==> src/rtl/bsr_sipo_rx.sv <==
// bsr_sipo_rx: serial-in/parallel-out receiver, MSB- or LSB-first.
// Optional per-word even parity under `BSR_SIPO_PARITY_EN.
//
// Ports:
//   clk   - system clock, all logic on posedge
//   rst   - synchronous active-high reset
//   mode  - 1 = MSB-first (left shift), 0 = LSB-first (right shift)
//   en    - bit strobe, sin sampled only when high
//   sin   - serial data in
//   clr   - synchronous word abort, drops a partial word
//   pout  - last completed word, held until the next completion
//   valid - one-cycle pulse when pout updates
//   busy  - high while a word is partially received
//   perr  - parity error of the last word (0 without parity)
module bsr_sipo_rx #(
    parameter int WIDTH = 4
) (
    input  logic             clk,
    input  logic             rst,
    input  logic             mode,
    input  logic             en,
    input  logic             sin,
    input  logic             clr,
    output logic [WIDTH-1:0] pout,
    output logic             valid,
    output logic             busy,
    output logic             perr
);

    localparam int CW = $clog2(WIDTH + 1);

    logic [WIDTH-1:0] shift;
    logic [WIDTH-1:0] shift_nxt;
    logic [CW-1:0]    cnt;
    logic             mode_l;
    logic             dir;

    // First bit of a word uses the live mode; the rest use the latched copy.
    always_comb begin
        dir       = (cnt == '0) ? mode : mode_l;
        shift_nxt = dir ? {shift[WIDTH-2:0], sin}
                        : {sin, shift[WIDTH-1:1]};
    end

    assign busy = (cnt != '0);

    always_ff @(posedge clk) begin
        if (rst) begin
            shift  <= '0;
            cnt    <= '0;
            mode_l <= 1'b0;
            pout   <= '0;
            valid  <= 1'b0;
        end else begin
            valid <= 1'b0;
            if (clr) begin
                shift <= '0;
                cnt   <= '0;
            end else if (en) begin
                if (cnt == '0)
                    mode_l <= mode;
`ifdef BSR_SIPO_PARITY_EN
                // Parity strobe: the bit is checked, not shifted in.
                if (cnt == CW'(WIDTH)) begin
                    pout  <= shift;
                    valid <= 1'b1;
                    cnt   <= '0;
                end else begin
                    shift <= shift_nxt;
                    cnt   <= cnt + 1'b1;
                end
`else
                shift <= shift_nxt;
                if (cnt == CW'(WIDTH - 1)) begin
                    pout  <= shift_nxt;
                    valid <= 1'b1;
                    cnt   <= '0;
                end else begin
                    cnt <= cnt + 1'b1;
                end
`endif
            end
        end
    end

`ifdef BSR_SIPO_PARITY_EN
    // Held until the next completed word; clr leaves it alone.
    always_ff @(posedge clk) begin
        if (rst)
            perr <= 1'b0;
        else if (!clr && en && cnt == CW'(WIDTH))
            perr <= (^shift) ^ sin;
    end
`else
    assign perr = 1'b0;
`endif

endmodule

==> config.mk <==
export PLATFORM = asap7
export DESIGN_NAME = bsr_sipo_rx
export DESIGN_NICKNAME = d
export VERILOG_FILES = /design/src/rtl/bsr_sipo_rx.sv
export SDC_FILE = /design/constraint.sdc
export NUM_CORES = 1
export LEC_CHECK = 0
export BUFFER_PORTS_ARGS = -buffer_cell BUFx4_ASAP7_75t_R
export CORE_AREA = 1 1 6 6.6
export CORNER = WC
export CTS_CLUSTER_DIAMETER = 10
export DETAILED_ROUTE_END_ITERATION = 7
export DIE_AREA = 0 0 7 7.6
export HOLD_SLACK_MARGIN = 2.0
export PLACE_DENSITY_LB_ADDON = 0.25
export SLEW_MARGIN = 10
export SYNTH_ARGS = -nofsm -noshare
export SYNTH_HDL_FRONTEND = slang
export SYNTH_SLANG_ARGS = --single-unit
==> constraint.sdc <==
# times in ps, capacitances in fF
create_clock -name clk -period 470 [get_ports clk]
set_clock_uncertainty 10 [all_clocks]
set_input_delay 47 -clock clk [delete_from_list [all_inputs] [get_ports clk]]
set_output_delay 47 -clock clk [all_outputs]
set_load 2 [all_outputs]
==> asap7_excerpts/config.mk <==
# Excerpt of asap7/config.mk
# A value set with ?= is a default, which the design's own settings replace.
export DONT_USE_CELLS          = *x1p*_ASAP7* *xp*_ASAP7*
export DONT_USE_CELLS          += SDF* ICG*
export MIN_ROUTING_LAYER       ?= M2
export MIN_CLK_ROUTING_LAYER   ?= M4
export MAX_ROUTING_LAYER       ?= M7
==> asap7_excerpts/tech.lef <==
# Excerpt of asap7/lef/asap7_tech_1x_201209.lef
LAYER M1
  TYPE ROUTING ;
  DIRECTION VERTICAL ;
  PITCH 0.036 ;
  WIDTH 0.018 ;
END M1
LAYER M2
  TYPE ROUTING ;
  DIRECTION HORIZONTAL ;
  WIDTH 0.018 ;
  PITCH 0.045 0.036 ;
END M2
LAYER M3
  TYPE ROUTING ;
  DIRECTION VERTICAL ;
  PITCH 0.036 ;
  WIDTH 0.018 ;
END M3
LAYER M4
  TYPE ROUTING ;
  DIRECTION HORIZONTAL ;
  PITCH 0.048 ;
  WIDTH 0.024 ;
END M4
LAYER M5
  TYPE ROUTING ;
  DIRECTION VERTICAL ;
  PITCH 0.048 ;
  WIDTH 0.024 ;
END M5
LAYER M6
  TYPE ROUTING ;
  DIRECTION HORIZONTAL ;
  PITCH 0.064 ;
  WIDTH 0.032 ;
END M6
LAYER M7
  TYPE ROUTING ;
  DIRECTION VERTICAL ;
  PITCH 0.064 ;
  WIDTH 0.032 ;
  TYPE ROUTING ;
  DIRECTION VERTICAL ;
END M7
# Excerpt of asap7/lef/asap7sc7p5t_28_R_1x_220121a.lef
SITE asap7sc7p5t
  CLASS CORE ;
  SIZE 0.054 BY 0.270 ;
END asap7sc7p5t
==> asap7_excerpts/setRC.tcl <==
# Excerpt of asap7/setRC.tcl
# Resistance in kohm and capacitance in fF, per um of wire. Final timing uses extracted values instead.
set_layer_rc -layer M2 -resistance 4.62311E-02 -capacitance 1.84542E-01
set_layer_rc -layer M3 -resistance 3.63251E-02 -capacitance 1.53955E-01
set_layer_rc -layer M4 -resistance 2.03083E-02 -capacitance 1.89434E-01
set_layer_rc -layer M5 -resistance 1.93005E-02 -capacitance 1.71593E-01
set_layer_rc -layer M6 -resistance 1.18619E-02 -capacitance 1.76146E-01
set_layer_rc -layer M7 -resistance 1.25311E-02 -capacitance 1.47030E-01
set_wire_rc -signal -resistance 3.23151E-02 -capacitance 1.73323E-01
set_wire_rc -clock -resistance 5.13971E-02 -capacitance 1.44549E-01
==> asap7_excerpts/cells.lib <==
/* Parts of the Liberty data used for synthesis and timing (excerpt, values as in the source). It
   holds, for a selection of cell families, the type with the most instances after synthesis of the
   first run. Some cells of the worst setup path after layout of the first run are included. Some of
   that path's arcs have their delay table, in full. Units and nominal conditions, the same in each
   file, are given once. Other cells, attributes and tables are omitted. */
/* asap7/lib/NLDM/asap7sc7p5t_AO_RVT_SS_nldm_211120.lib.gz */
library (asap7sc7p5t_AO_RVT_SS_nldm_211120) {
  delay_model : table_lookup;
  capacitive_load_unit (1,ff);
  leakage_power_unit : "1pW";
  time_unit : "1ps";
  voltage_unit : "1V";
  input_threshold_pct_fall : 50;
  input_threshold_pct_rise : 50;
  nom_temperature : 100;
  nom_voltage : 0.63;
  output_threshold_pct_fall : 50;
  output_threshold_pct_rise : 50;
  slew_lower_threshold_pct_fall : 10;
  slew_lower_threshold_pct_rise : 10;
  slew_upper_threshold_pct_fall : 90;
  slew_upper_threshold_pct_rise : 90;
  operating_conditions (PVT_0P63V_100C) {
    process : 1;
    temperature : 100;
    voltage : 0.63;
  }
  cell (AO21x1_ASAP7_75t_R) {
    area : 0.08748;
    leakage_power () {
      value : 1595.57;
    }
    pin (Y) {
      direction : output;
      function : "(A1 * A2) + (B)";
    }
    pin (A1) {
      direction : input;
      capacitance : 0.514506;
    }
    pin (A2) {
      direction : input;
      capacitance : 0.528252;
    }
    pin (B) {
      direction : input;
      capacitance : 0.529141;
    }
  }
}
/* asap7/lib/NLDM/asap7sc7p5t_INVBUF_RVT_SS_nldm_220122.lib.gz */
library (asap7sc7p5t_INVBUF_RVT_SS_nldm_211120) {
  lu_table_template (delay_template_7x7_x1) {
    variable_1 : input_net_transition;
    variable_2 : total_output_net_capacitance;
  }
  cell (INVx1_ASAP7_75t_R) {
    area : 0.04374;
    leakage_power () {
      value : 707.158;
    }
    pin (Y) {
      direction : output;
      function : "!A";
    }
    pin (A) {
      direction : input;
      capacitance : 0.578766;
    }
  }
  cell (INVx6_ASAP7_75t_R) {
    area : 0.11664;
    pin (Y) {
      direction : output;
      function : "!A";
      timing () {
        related_pin : "A";
        timing_sense : negative_unate;
        timing_type : combinational;
        cell_fall (delay_template_7x7_x1) {
          index_1 ("5, 10, 20, 40, 80, 160, 320");
          index_2 ("5.76, 11.52, 23.04, 46.08, 92.16, 184.32, 368.64");
          values ( \
            "8.98402, 13.6831, 23.1768, 41.8141, 79.2529, 154.174, 303.738", \
            "10.7832, 15.5528, 25.0474, 43.7452, 81.1393, 155.977, 305.636", \
            "14.3528, 19.3218, 28.7177, 47.5227, 84.9262, 159.835, 309.483", \
            "19.4705, 26.2577, 36.5412, 55.052, 92.5138, 166.96, 316.606", \
            "26.1943, 35.9227, 49.9347, 70.6609, 107.875, 182.604, 331.663", \
            "35.3353, 49.0932, 68.8849, 97.3217, 139.126, 213.389, 362.247", \
            "47.6647, 66.7403, 94.6643, 134.007, 192.092, 275.606, 426.062" \
          );
        }
      }
    }
    pin (A) {
      direction : input;
      capacitance : 3.23191;
    }
  }
}
/* asap7/lib/NLDM/asap7sc7p5t_OA_RVT_SS_nldm_211120.lib.gz */
library (asap7sc7p5t_OA_RVT_SS_nldm_211120) {
  cell (OA211x2_ASAP7_75t_R) {
    area : 0.11664;
    leakage_power () {
      value : 2244.72;
    }
    pin (Y) {
      direction : output;
      function : "(A1 * B * C) + (A2 * B * C)";
    }
    pin (A1) {
      direction : input;
      capacitance : 0.452518;
    }
    pin (A2) {
      direction : input;
      capacitance : 0.481403;
    }
    pin (B) {
      direction : input;
      capacitance : 0.364942;
    }
    pin (C) {
      direction : input;
      capacitance : 0.375156;
    }
  }
}
/* asap7/lib/NLDM/asap7sc7p5t_SEQ_RVT_SS_nldm_220123.lib */
library (asap7sc7p5t_SEQ_RVT_SS_nldm_220123) {
  lu_table_template (delay_template_7x7) {
    variable_1 : input_net_transition;
    variable_2 : total_output_net_capacitance;
  }
  cell (DFFHQNx1_ASAP7_75t_R) {
    area : 0.2916;
    leakage_power () {
      value : 3148.24;
    }
    pin (QN) {
      direction : output;
      function : "IQN";
      timing () {
        related_pin : "CLK";
        timing_sense : non_unate;
        timing_type : rising_edge;
        cell_rise (delay_template_7x7) {
          index_1 ("5, 10, 20, 40, 80, 160, 320");
          index_2 ("0.72, 1.44, 2.88, 5.76, 11.52, 23.04, 46.08");
          values ( \
            "68.8935, 76.5347, 89.0468, 110.158, 148.157, 222.098, 369.315", \
            "70.7005, 78.3365, 90.8545, 111.962, 149.964, 223.905, 371.122", \
            "74.3807, 82.0118, 94.5251, 115.641, 153.635, 227.579, 374.803", \
            "81.1795, 88.81, 101.323, 122.435, 160.434, 234.392, 381.591", \
            "91.51, 99.1698, 111.686, 132.8, 170.79, 244.732, 391.961", \
            "106.218, 113.873, 126.389, 147.51, 185.513, 259.439, 406.666", \
            "126.752, 134.408, 146.944, 168.06, 206.058, 280.033, 427.459" \
          );
        }
      }
    }
    pin (CLK) {
      direction : input;
      capacitance : 0.446638;
    }
    pin (D) {
      direction : input;
      capacitance : 0.524726;
    }
    ff (IQN,IQNN) {
      clocked_on : "CLK";
      next_state : "!D";
    }
  }
}
/* asap7/lib/NLDM/asap7sc7p5t_SIMPLE_RVT_SS_nldm_211120.lib.gz */
library (asap7sc7p5t_SIMPLE_RVT_SS_nldm_211120) {
  lu_table_template (delay_template_7x7_x1) {
    variable_1 : input_net_transition;
    variable_2 : total_output_net_capacitance;
  }
  cell (AND3x4_ASAP7_75t_R) {
    area : 0.20412;
    pin (Y) {
      direction : output;
      function : "(A * B * C)";
      timing () {
        related_pin : "A";
        timing_sense : positive_unate;
        timing_type : combinational;
        cell_rise (delay_template_7x7_x1) {
          index_1 ("5, 10, 20, 40, 80, 160, 320");
          index_2 ("2.88, 5.76, 11.52, 23.04, 46.08, 92.16, 184.32");
          values ( \
            "36.4995, 43.0577, 54.061, 73.6889, 111.198, 185.436, 333.536", \
            "37.8212, 44.3988, 55.4637, 75.0164, 112.531, 186.768, 335.036", \
            "40.7052, 47.2718, 58.257, 77.8982, 115.414, 189.665, 337.769", \
            "46.9814, 53.5796, 64.6785, 84.1528, 121.75, 195.992, 344.094", \
            "57.0267, 63.645, 74.8186, 94.5297, 132.172, 206.408, 354.513", \
            "70.5323, 77.2831, 88.5076, 108.373, 146.299, 220.608, 368.691", \
            "88.0624, 95.445, 106.935, 126.903, 164.638, 239.331, 387.71" \
          );
        }
      }
    }
    pin (A) {
      direction : input;
      capacitance : 0.929651;
    }
    pin (B) {
      direction : input;
      capacitance : 0.88764;
    }
    pin (C) {
      direction : input;
      capacitance : 0.919501;
    }
  }
}
======== The excerpt's cells in the synthesized netlist of the first run ========
cells by type
  cell                           count  area (µm²)
  INVx1                          15     0.656
  AO21x1                         14     1.225
  DFFHQNx1                       13     3.791
  OA211x2                        5      0.583
  AND3x4                         1      0.204
  INVx6                          1      0.117
  types not in the excerpt (14)  38     3.601
  total                          87     10.177

======== Worst setup path after layout of the first run, arc by arc ========
Loads are pin plus wire capacitance. Wire resistance can move a delay away from a plain table lookup.
start of the path
  kind .................................... register to output
  clock arrival at the launching flip-flop .. 60.5 ps
arcs
  cell      arc        edges         input wire delay (ps)  input transition (ps)  fanout  load (fF)  arc delay (ps)  arrival at the output (ps)
  DFFHQNx1  CLK -> QN  rise -> rise  0.0                    36.7                   6       4.67       113.1           173.7
  AND3x4    A -> Y     rise -> rise  0.5                    85.8                   7       7.63       68.0            242.2
  INVx6     A -> Y     rise -> fall  0.4                    41.2                   6       3.79       17.2            259.8
  BUFx4     A -> Y     fall -> fall  0.4                    16.8                   1       2.12       42.2            302.4
end of the path
  arrival time ............................ 302.6 ps
  data required time ...................... 413.0 ps
  setup slack ............................. 110.4 ps

==> results by group, run 1 <==
STA
  – Setup ws final: 110 ps
  – Max Fclk: 2.78 GHz
  – Endpoints failing setup: 0
  – Fin crit share: 0.765
  – Worst Tran Pin Value: 116 ps
  – Final hold violation count: 0
  – Fin crit period: 360 ps
  – RSZ-0062 raised after global routing: false
  – Slew Limit Fails: 0
  – Sum of negative setup slack: 0 ps
  – Final hold slack: 9.61 ps
  – Rel. slew slack: 0.636

Floorplanning
  – Die area: 53.2 sq um
  – Top-Level Pins: 13
  – DIE HEIGHT: 7.60 microns
  – Initial Util: 0.379
  – Std-Cell Rows: 20
  – Die width: 7 microns
  – Core area: 26.8 sq um

Synth
  – Post-synthesis xor/xnor area fraction: 0
  – Post-synthesis simple-gate area fraction: 0.242
  – Largest family of logic cells by synthesized area: compound AO/OA/AOI/OAI gates
  – Adder-cell share of the synthesized area: 0
  – Synth cell types: 20
  – #FFs+latches synth: 13
  – Mean post-synth cell area: 0.117 sq um
  – Synth Warn #: 1
  – Post-Syn Area: 10.2 sq um
  – Post-synthesis compound-gate area fraction: 0.255
  – Post-synthesis sequential area ratio: 0.372
  – Syn nets: 93
  – Cells after Synth: 87

Layout
  – Nets: 105
  – Antenna Cells: 0
  – Area grow syn2layout: 21.1%
  – Fin cells: 138
  – Fraction of layout instances using a drive strength above 1: 0.316
  – Cell area after layout: 12.3 sq um

Setup path
  – Worst r2r dst: shift[2]
  – Max FO, Critical Path: 7
  – Flop2flop setup slack: 116 ps
  – Worst reg2reg startpoint: cnt[0]
  – Worst EP arrival: 303 ps
  – Setup crit end kind: output port
  – CP Cell Sequence: AND3x4, INVx6, BUFx4
  – CP Capture Point: busy
  – Setup crit start: cnt[0]
  – CP peak stage delay: 113 ps
  – Setup crit start kind: flop
  – Critical setup path kind: flop to output port
  – CP Data Required Time: 413 ps
  – Worst-case reg-to-reg path depth: 5
  – CP max stage cell: DFFHQNx1

Power and ir drop
  – Total internal power: 0.0368 mW
  – Sw Ratio: 0.255
  – Switching pwr: 0.0127 mW
  – Worst vdd ir: 1.81 mV
  – Clk pwr share: 0.298
  – Pwr dens: 4030 nW/um^2
  – P_leak: 160 nW
  – Combinational power share: 0.155
  – Sequential power share: 0.547

Place
  – Dpl cells: 133
  – Pre-CTS setup slack: 119 ps
  – Port bufs: 11
  – Placed cell areas: 12.0 sq um
  – RD Place Congestion: 0.467
  – Post-DP HPWL: 141 microns

Routing
  – Post-route antenna net violation count: 0
  – DRT iter0 DRCs: 8
  – Detailed Routing Iterations Pass 1: 2
  – Avg WL per Cell: 1.28 microns
  – Drt drc: 0
  – Final wirelength: 176 microns
  – Total number of vias: 733
  – Via/cell ratio: 5.31

Clocking
  – Clock Tree Root: BUFx2
  – CTS resizes: 0
  – Postcts setup bufs: 0
  – CTS tree: done
  – Num Clock Sinks: 13
  – Clock slew at reported path FFs: 37 ps
  – Worst-Skew Late Latency: 61 ps
  – CTS H-tree depth: 1
  – CTS Buf Count: 3
  – Post-cts hold buffer count: 1
  – CTS Buffer Depth: 2

GRT
  – Largest net degree at the start of global routing: 12
  – Vias in the first global route: 681
  – Total Routing Usage GR: 0.0427
  – Remaining global-route overflow: 0
  – First-pass GRT wire length: 292 microns

Job
  – Max Cap Violations: 0

Min path
  – Worst hold-check path type: input pin to flop

Status
  – Outcome: finished clean
-- critical path, delay by kind of cell, from the launching register on --
family                 cells  cell delay, ps
and+or+nand+nor            1              68
buffers and inverters      2              59
DFF                        1             113
-- worst min path at each step --
stage                     start  cells past startpoint  slack [ps]       end
final                       rst                      2          10     valid
after global routing        rst                      2           9     valid
after CTS                   rst                      2          10     valid
after detailed placement     en                      2          71  shift[3]
after global placement       en                      2          70  shift[3]
after floorplan              en                      1          31  shift[0]
-- synth_stat cells --
library cell / instances / share of area
INVx1: 15 / 0.064
AO21x1: 14 / 0.12
DFFHQNx1: 13 / 0.37
AND3x1: 5 / 0.043
NAND2x1: 5 / 0.043
NOR2x1: 5 / 0.043
OA211x2: 5 / 0.057
AOI21x1: 4 / 0.046
OR3x1: 4 / 0.034
BUFx2: 3 / 0.021
OR2x2: 3 / 0.026
BUFx6f: 2 / 0.029
OA21x2: 2 / 0.020
AND2x2: 1 / 0.0086
AND3x4: 1 / 0.020
AND4x2: 1 / 0.011
INVx6: 1 / 0.011
OAI21x1: 1 / 0.011
OR5x2: 1 / 0.013
TIELOx1: 1 / 0.0043
-- power by group through the flow --
stage                     sequential [mW]  combinational (mW)  clock [mW]
after floorplan                    0.0281             0.00603           0
after global routing               0.0272             0.00808      0.0157
after CTS                          0.0272             0.00768      0.0149
final                              0.0272             0.00768      0.0148
after detailed placement           0.0282             0.00755           0
after global placement             0.0282             0.00755           0
-- through the flow --
stage | power (mW) | util
floorplan | 0.0341 | -
global placement | 0.0357 | 0.446
detailed placement | 0.0357 | 0.446
CTS | 0.0498 | 0.459
global route | 0.0509 | 0.459
finish | 0.0496 | 0.459
-- cell usage in the layout (no fill, tap or decap) --
| cell | count |
|---|---|
| AND2x2 | 1 |
| AND3x1 | 5 |
| AND3x4 | 1 |
| AND4x2 | 1 |
| AO21x1 | 14 |
| AOI21x1 | 4 |
| BUFx2 | 5 |
| BUFx4 | 11 |
| DFFHQNx1 | 13 |
| INVx1 | 15 |
| INVx6 | 1 |
| NAND2x1 | 5 |
| NOR2x1 | 5 |
| OA211x2 | 5 |
| OA21x2 | 2 |
| OAI21x1 | 1 |
| OR2x2 | 3 |
| OR3x1 | 4 |
| OR5x2 | 1 |
| TIELOx1 | 1 |
-- state kept, by name (all words and copies together), names as in the netlist --
name and count:
valid 1, cnt 3, shift 4, mode_l 1
pout 4
-- per-layer routing --
metal	global-route usage	vias up	wire length (microns)	share of wire
M4	0.0148	14	9	0.051
M1	-	305	-	-
M7	0	-	0	0
M6	0	0	0	0
M2	0.0898	374	70	0.40
M5	0.0166	0	8	0.045
M3	0.0872	40	88	0.50
-- cell families (layout without fill, tap and decap cells) --
group / count (synthesis) / count (layout)
other: 1 / 1
buffers and inverters: 21 / 32
DFF: 13 / 13
and+or+nand+nor: 26 / 26
AOI/OAI and AO/OA: 26 / 26
-- cell type report --
cell class	instances	area, sq um
Fill cell	155	14.5
Multi-Input combinational cell	52	5.06
Sequential cell	13	3.79
Timing Repair Buffer	12	1.20
Tap cell	40	1.17
Inverter	16	0.773
Clock buffer	4	0.292
Tie cell	1	0.0437
Power figures use the tool's default switching activity.
==> inputs of run 2 (changes only) <==
clock period = 370 ps   (was 470 ps; I/O delays follow)
==> results by group, run 2 (synthesis results as in run 1) <==
Clocking
  – Worst-Skew Late Latency: 60 ps (was 61 ps)
  – CTS tree: done (unchanged)
  – CTS resizes: 0 (unchanged)
  – Num Clock Sinks: 13 (unchanged)
  – Post-cts hold buffer count: 2 (was 1)
  – Clock Tree Root: BUFx2 (unchanged)
  – CTS Buf Count: 3 (unchanged)
  – Postcts setup bufs: 0 (unchanged)
  – CTS H-tree depth: 1 (unchanged)
  – Clock slew at reported path FFs: 35 ps (was 37 ps)
  – CTS Buffer Depth: 2 (unchanged)

Routing
  – Avg WL per Cell: 1.23 microns (was 1.28 microns)
  – Total number of vias: 736 (was 733)
  – Post-route antenna net violation count: 0 (unchanged)
  – Detailed Routing Iterations Pass 1: 4 (was 2)
  – Drt drc: 0 (unchanged)
  – DRT iter0 DRCs: 17 (was 8)
  – Via/cell ratio: 5.22 (was 5.31)
  – Final wirelength: 173 microns (was 176 microns)

STA
  – Max Fclk: 2.95 GHz
  – Slew Limit Fails: 0 (unchanged)
  – Setup ws final: 31.4 ps (was 110 ps)
  – Endpoints failing setup: 0 (unchanged)
  – RSZ-0062 raised after global routing: false (unchanged)
  – Fin crit period: 339 ps
  – Fin crit share: 0.915
  – Sum of negative setup slack: 0 ps (unchanged)
  – Rel. slew slack: 0.697 (was 0.636)
  – Final hold violation count: 0 (unchanged)
  – Worst Tran Pin Value: 97.0 ps (was 116 ps)

Power and ir drop
  – Pwr dens: 5040 nW/um^2 (was 4030 nW/um^2)
  – P_leak: 163 nW (was 160 nW)
  – Worst vdd ir: 2.26 mV (was 1.81 mV)

Floorplanning
  – Core area: 26.8 sq um (unchanged)
  – Die area: 53.2 sq um (unchanged)
  – Initial Util: 0.379 (unchanged)
  – Std-Cell Rows: 20 (unchanged)
  – Die width: 7 microns (unchanged)
  – Top-Level Pins: 13 (unchanged)
  – DIE HEIGHT: 7.60 microns (unchanged)

Place
  – Post-DP HPWL: 141 microns (unchanged)
  – Port bufs: 11 (unchanged)
  – RD Place Congestion: 0.471 (was 0.467)
  – Placed cell areas: 12.1 sq um (was 12.0 sq um)
  – Pre-CTS setup slack: 36.9 ps (was 119 ps)
  – Dpl cells: 135 (was 133)

Layout
  – Top flop regs: pout (4), shift (4), cnt (3) (unchanged)
  – Most frequent cells in the layout: INVx1 (15), AO21x1 (14), DFFHQNx1 (13) (unchanged)
  – Fraction of layout instances using a drive strength above 1: 0.337 (was 0.316)
  – Fin cells: 141 (was 138)
  – Area grow syn2layout: 23.2% (was 21.1%)
  – Commonest non-fill, non-tap cell in the layout: INVx1 (unchanged)
  – Antenna Cells: 0 (unchanged)
  – Cell area after layout: 12.5 sq um (was 12.3 sq um)
  – Nets: 108 (was 105)

GRT
  – Global routing usage on M4: 0.0187 (was 0.0148)
  – GR Layer Usage M2: 0.0853 (was 0.0898)
  – First-pass GRT wire length: 306 microns (was 292 microns)
  – Remaining global-route overflow: 0 (unchanged)
  – Largest net degree at the start of global routing: 11 (was 12)
  – M3 GRT Util: 0.0954 (was 0.0872)
  – Total Routing Usage GR: 0.0452 (was 0.0427)
  – Vias in the first global route: 757 (was 681)
  – Gr busiest metal: M3 (was M2)

Setup path
  – Critical setup path kind: flop to flop (was flop to output port)
  – Setup crit start kind: flop (unchanged)
  – CP Data Required Time: 417 ps (was 413 ps)
  – Worst EP arrival: 386 ps (was 303 ps)
  – Max FO, Critical Path: 7 (unchanged)
  – Setup crit end kind: flop (was output port)

Min path
  – Worst hold-check path type: input pin to flop (unchanged)

Job
  – Max Cap Violations: 0 (unchanged)

Status
  – Outcome: finished clean (unchanged)
## run 2: cell count changes in the layout (fill, tap and decap cells not counted)
cell,delta
BUFx2,+3
## run 2: power breakdown
| part | switching (mW) | total [mW] | internal (mW) | leakage [nW] |
|---|---|---|---|---|
| registers | 0.000947 | 0.0344 | 0.0335 | 33.4 |
| logic | 0.00493 | 0.0101 | 0.00503 | 126 |
| clock network | 0.0101 | 0.0187 | 0.00852 | 3.77 |
| total | 0.0160 | 0.0632 | 0.0470 | 163 |
## run 2: cell type report
cell class / instances / area (sq um)
Tie cell: 1 / 0.0437
Timing Repair Buffer: 15 / 1.41
Tap cell: 40 / 1.17
Inverter: 16 / 0.773
Multi-Input combinational cell: 52 / 5.06
Sequential cell: 13 / 3.79
Clock buffer: 4 / 0.292
Fill cell: 141 / 14.3
## run 2: through the flow
| stage | hold WS, ps | power (mW) | utilization |
|---|---|---|---|
| global route | 13.3 | 0.0652 | 0.467 |
| floorplan | 21.0 | 0.0433 | - |
| CTS | 12.8 | 0.0637 | 0.467 |
| detailed placement | 61.6 | 0.0455 | 0.451 |
| global placement | 61.1 | 0.0455 | 0.451 |
| finish | 13.1 | 0.0632 | 0.467 |
## run 2: critical path, cell delays in order, from the launching register on
cell	delay (ps)
DFFHQNx1	105
AND3x4	64
INVx6	16
OA211x2	52
AO21x1	38
OA211x2	49
## run 2: path summary, 6_finish.rpt
check,end,start,cells after the start,slack (ps)
min reg2reg,pout[3],pout[3],2,88
min,shift[3],en,3,13
max,shift[1],cnt[1],5,31
max reg2reg,shift[1],cnt[1],5,31
## run 2: layer usage
metal,up-vias,wire length [microns]
M1,311,-
M2,374,62
M3,37,86
M4,14,13
M5,0,10
M6,0,0
M7,-,0
==> inputs of run 3 (changes only) <==
PLACE_DENSITY_LB_ADDON = unset   (was 0.25)
==> results by group, run 3 (synthesis results as in run 1) <==
Min path
  – Hold EP: shift[3] (unchanged)
  – Worst Min Path Start: en (unchanged)
  – Hold Path Depth: 3 (unchanged)
  – Worst hold-check path type: input pin to flop (unchanged)

Setup path
  – Flop2flop setup slack: 20 ps (was 31 ps)
  – Max FO, Critical Path: 7 (unchanged)
  – Worst-case reg-to-reg path depth: 5 (unchanged)
  – Crit-path most repeated cell: OA211x2 (unchanged)
  – Critical setup path kind: flop to flop (unchanged)
  – Setup crit end kind: flop (unchanged)
  – CP Data Required Time: 418 ps (was 417 ps)
  – Worst reg2reg startpoint: cnt[0] (was cnt[1])
  – Worst r2r dst: shift[1] (unchanged)
  – CP Cell Sequence: AND3x4, INVx6, OA211x2, AO21x1, OA211x2 (unchanged)
  – Setup crit start kind: flop (unchanged)
  – Worst EP arrival: 398 ps (was 386 ps)
  – CP max stage cell: DFFHQNx1 (unchanged)
  – CP peak stage delay: 112 ps (was 105 ps)

STA
  – Worst Tran Pin Value: 92.5 ps (was 97.0 ps)
  – Endpoints failing setup: 0 (unchanged)
  – Rel. slew slack: 0.711 (was 0.697)
  – Final hold violation count: 0 (unchanged)
  – RSZ-0062 raised after global routing: false (unchanged)
  – Final hold slack: 12.9 ps (was 13.1 ps)
  – Fin crit period: 350 ps (was 339 ps)
  – Max Fclk: 2.86 GHz (was 2.95 GHz)
  – Slew Limit Fails: 0 (unchanged)
  – Sum of negative setup slack: 0 ps (unchanged)
  – Fin crit share: 0.945 (was 0.915)

Routing
  – DRT iter0 DRCs: 6 (was 17)
  – Detailed Routing Iterations Pass 1: 2 (was 4)
  – Via/cell ratio: 5.06 (was 5.22)
  – Drt drc: 0 (unchanged)
  – Avg WL per Cell: 1.22 microns (was 1.23 microns)
  – Post-route antenna net violation count: 0 (unchanged)
  – Total number of vias: 709 (was 736)
  – Final wirelength: 171 microns (was 173 microns)

Clocking
  – CTS Buffer Depth: 2 (unchanged)
  – Clock slew at reported path FFs: 35 ps (about the same)
  – CTS resizes: 0 (unchanged)
  – Post-cts hold buffer count: 2 (unchanged)
  – CTS Buf Count: 3 (unchanged)
  – Clock Tree Root: BUFx2 (unchanged)
  – Num Clock Sinks: 13 (unchanged)
  – CTS tree: done (unchanged)
  – CTS H-tree depth: 1 (unchanged)
  – Worst-Skew Late Latency: 61 ps (was 60 ps)
  – Postcts setup bufs: 0 (unchanged)

Layout
  – Fillers: 158 (was 141)
  – Top flop regs: pout (4), shift (4), cnt (3) (unchanged)
  – Commonest non-fill, non-tap cell in the layout: INVx1 (unchanged)
  – Area of the multi-input gates: 5.06 sq um (unchanged)
  – Most frequent cells in the layout: INVx1 (15), AO21x1 (14), DFFHQNx1 (13) (unchanged)
  – Area grow syn2layout: 22.5% (was 23.2%)
  – Utilization after layout: 0.465 (was 0.467)
  – Nets: 107 (was 108)
  – Antenna Cells: 0 (unchanged)
  – Fraction of layout instances using a drive strength above 1: 0.330 (was 0.337)
  – Register Area: 3.79 sq um (unchanged)

Floorplanning
  – Top-Level Pins: 13 (unchanged)
  – Core area: 26.8 sq um (unchanged)
  – Die width: 7 microns (unchanged)
  – Initial Util: 0.379 (unchanged)
  – Std-Cell Rows: 20 (unchanged)
  – Die area: 53.2 sq um (unchanged)
  – DIE HEIGHT: 7.60 microns (unchanged)

Power and ir drop
  – Worst vdd ir: 3.06 mV (was 2.26 mV)
  – Pwr dens: 5060 nW/um^2 (was 5040 nW/um^2)
  – P_leak: 162 nW (was 163 nW)

Place
  – RD Place Congestion: 0.468 (was 0.471)
  – Port bufs: 11 (unchanged)
  – Post-DP HPWL: 137 microns (was 141 microns)

Status
  – Outcome: finished clean (unchanged)

GRT
  – Total Routing Usage GR: 0.0453 (was 0.0452)
  – First-pass GRT wire length: 302 microns (was 306 microns)
  – Vias in the first global route: 707 (was 757)
  – Remaining global-route overflow: 0 (unchanged)
  – Largest net degree at the start of global routing: 11 (unchanged)

Job
  – Max Cap Violations: 0 (unchanged)
-- run 3: worst max-delay path, delay by kind of cell (launching register included) --
kind | cells | cell delay (ps)
flip-flops | 1 | 112
buffers and inverters | 1 | 17
AO/OA/AOI/OAI | 3 | 140
AND/OR/NAND/NOR | 1 | 67
-- run 3: layer usage --
metal / wire, microns / up-vias / track usage / share of wire
M7: 0 / - / 0 / 0
M6: 0 / 0 / 0 / 0
M5: 5 / 0 / 0.0134 / 0.029
M4: 10 / 11 / 0.0249 / 0.058
M3: 89 / 25 / 0.0925 / 0.52
M2: 66 / 364 / 0.0904 / 0.39
M1: - / 309 / - / -
-- run 3: metrics by stage --
step,area (sq um),std cells,worst slack (ps),power (mW)
final,12.5,140,20.4,0.0631
after global routing,12.5,140,12.1,0.0656
after CTS,12.5,140,22.0,0.0638
after detailed placement,12.0,134,25.7,0.0455
after global placement,12.0,134,30.3,0.0454
after floorplan,10.2,87,9.37,0.0433
-- run 3: worst max path at each step --
| stage | startpoint | endpoint | cells after the start |
|---|---|---|---|
| finish | cnt[0] | shift[1] | 5 |
| global route | cnt[0] | busy | 3 |
| CTS | cnt[0] | busy | 3 |
| detailed placement | cnt[0] | shift[2] | 5 |
| global placement | cnt[0] | shift[2] | 5 |
| floorplan | cnt[0] | shift[2] | 6 |
-- run 3: cell type report --
| cell class | count | area share |
|---|---|---|
| Clock buffer | 4 | 0.0234 |
| Inverter | 16 | 0.0620 |
| Multi-Input combinational cell | 52 | 0.406 |
| Sequential cell | 13 | 0.304 |
| Tap cell | 40 | 0.0936 |
| Tie cell | 1 | 0.00351 |
| Timing Repair Buffer | 14 | 0.108 |
-- run 3: power by group --
part | switching (mW) | internal (mW)
sequential | 0.000979 | 0.0335
combinational | 0.00482 | 0.00494
clock | 0.0102 | 0.00852
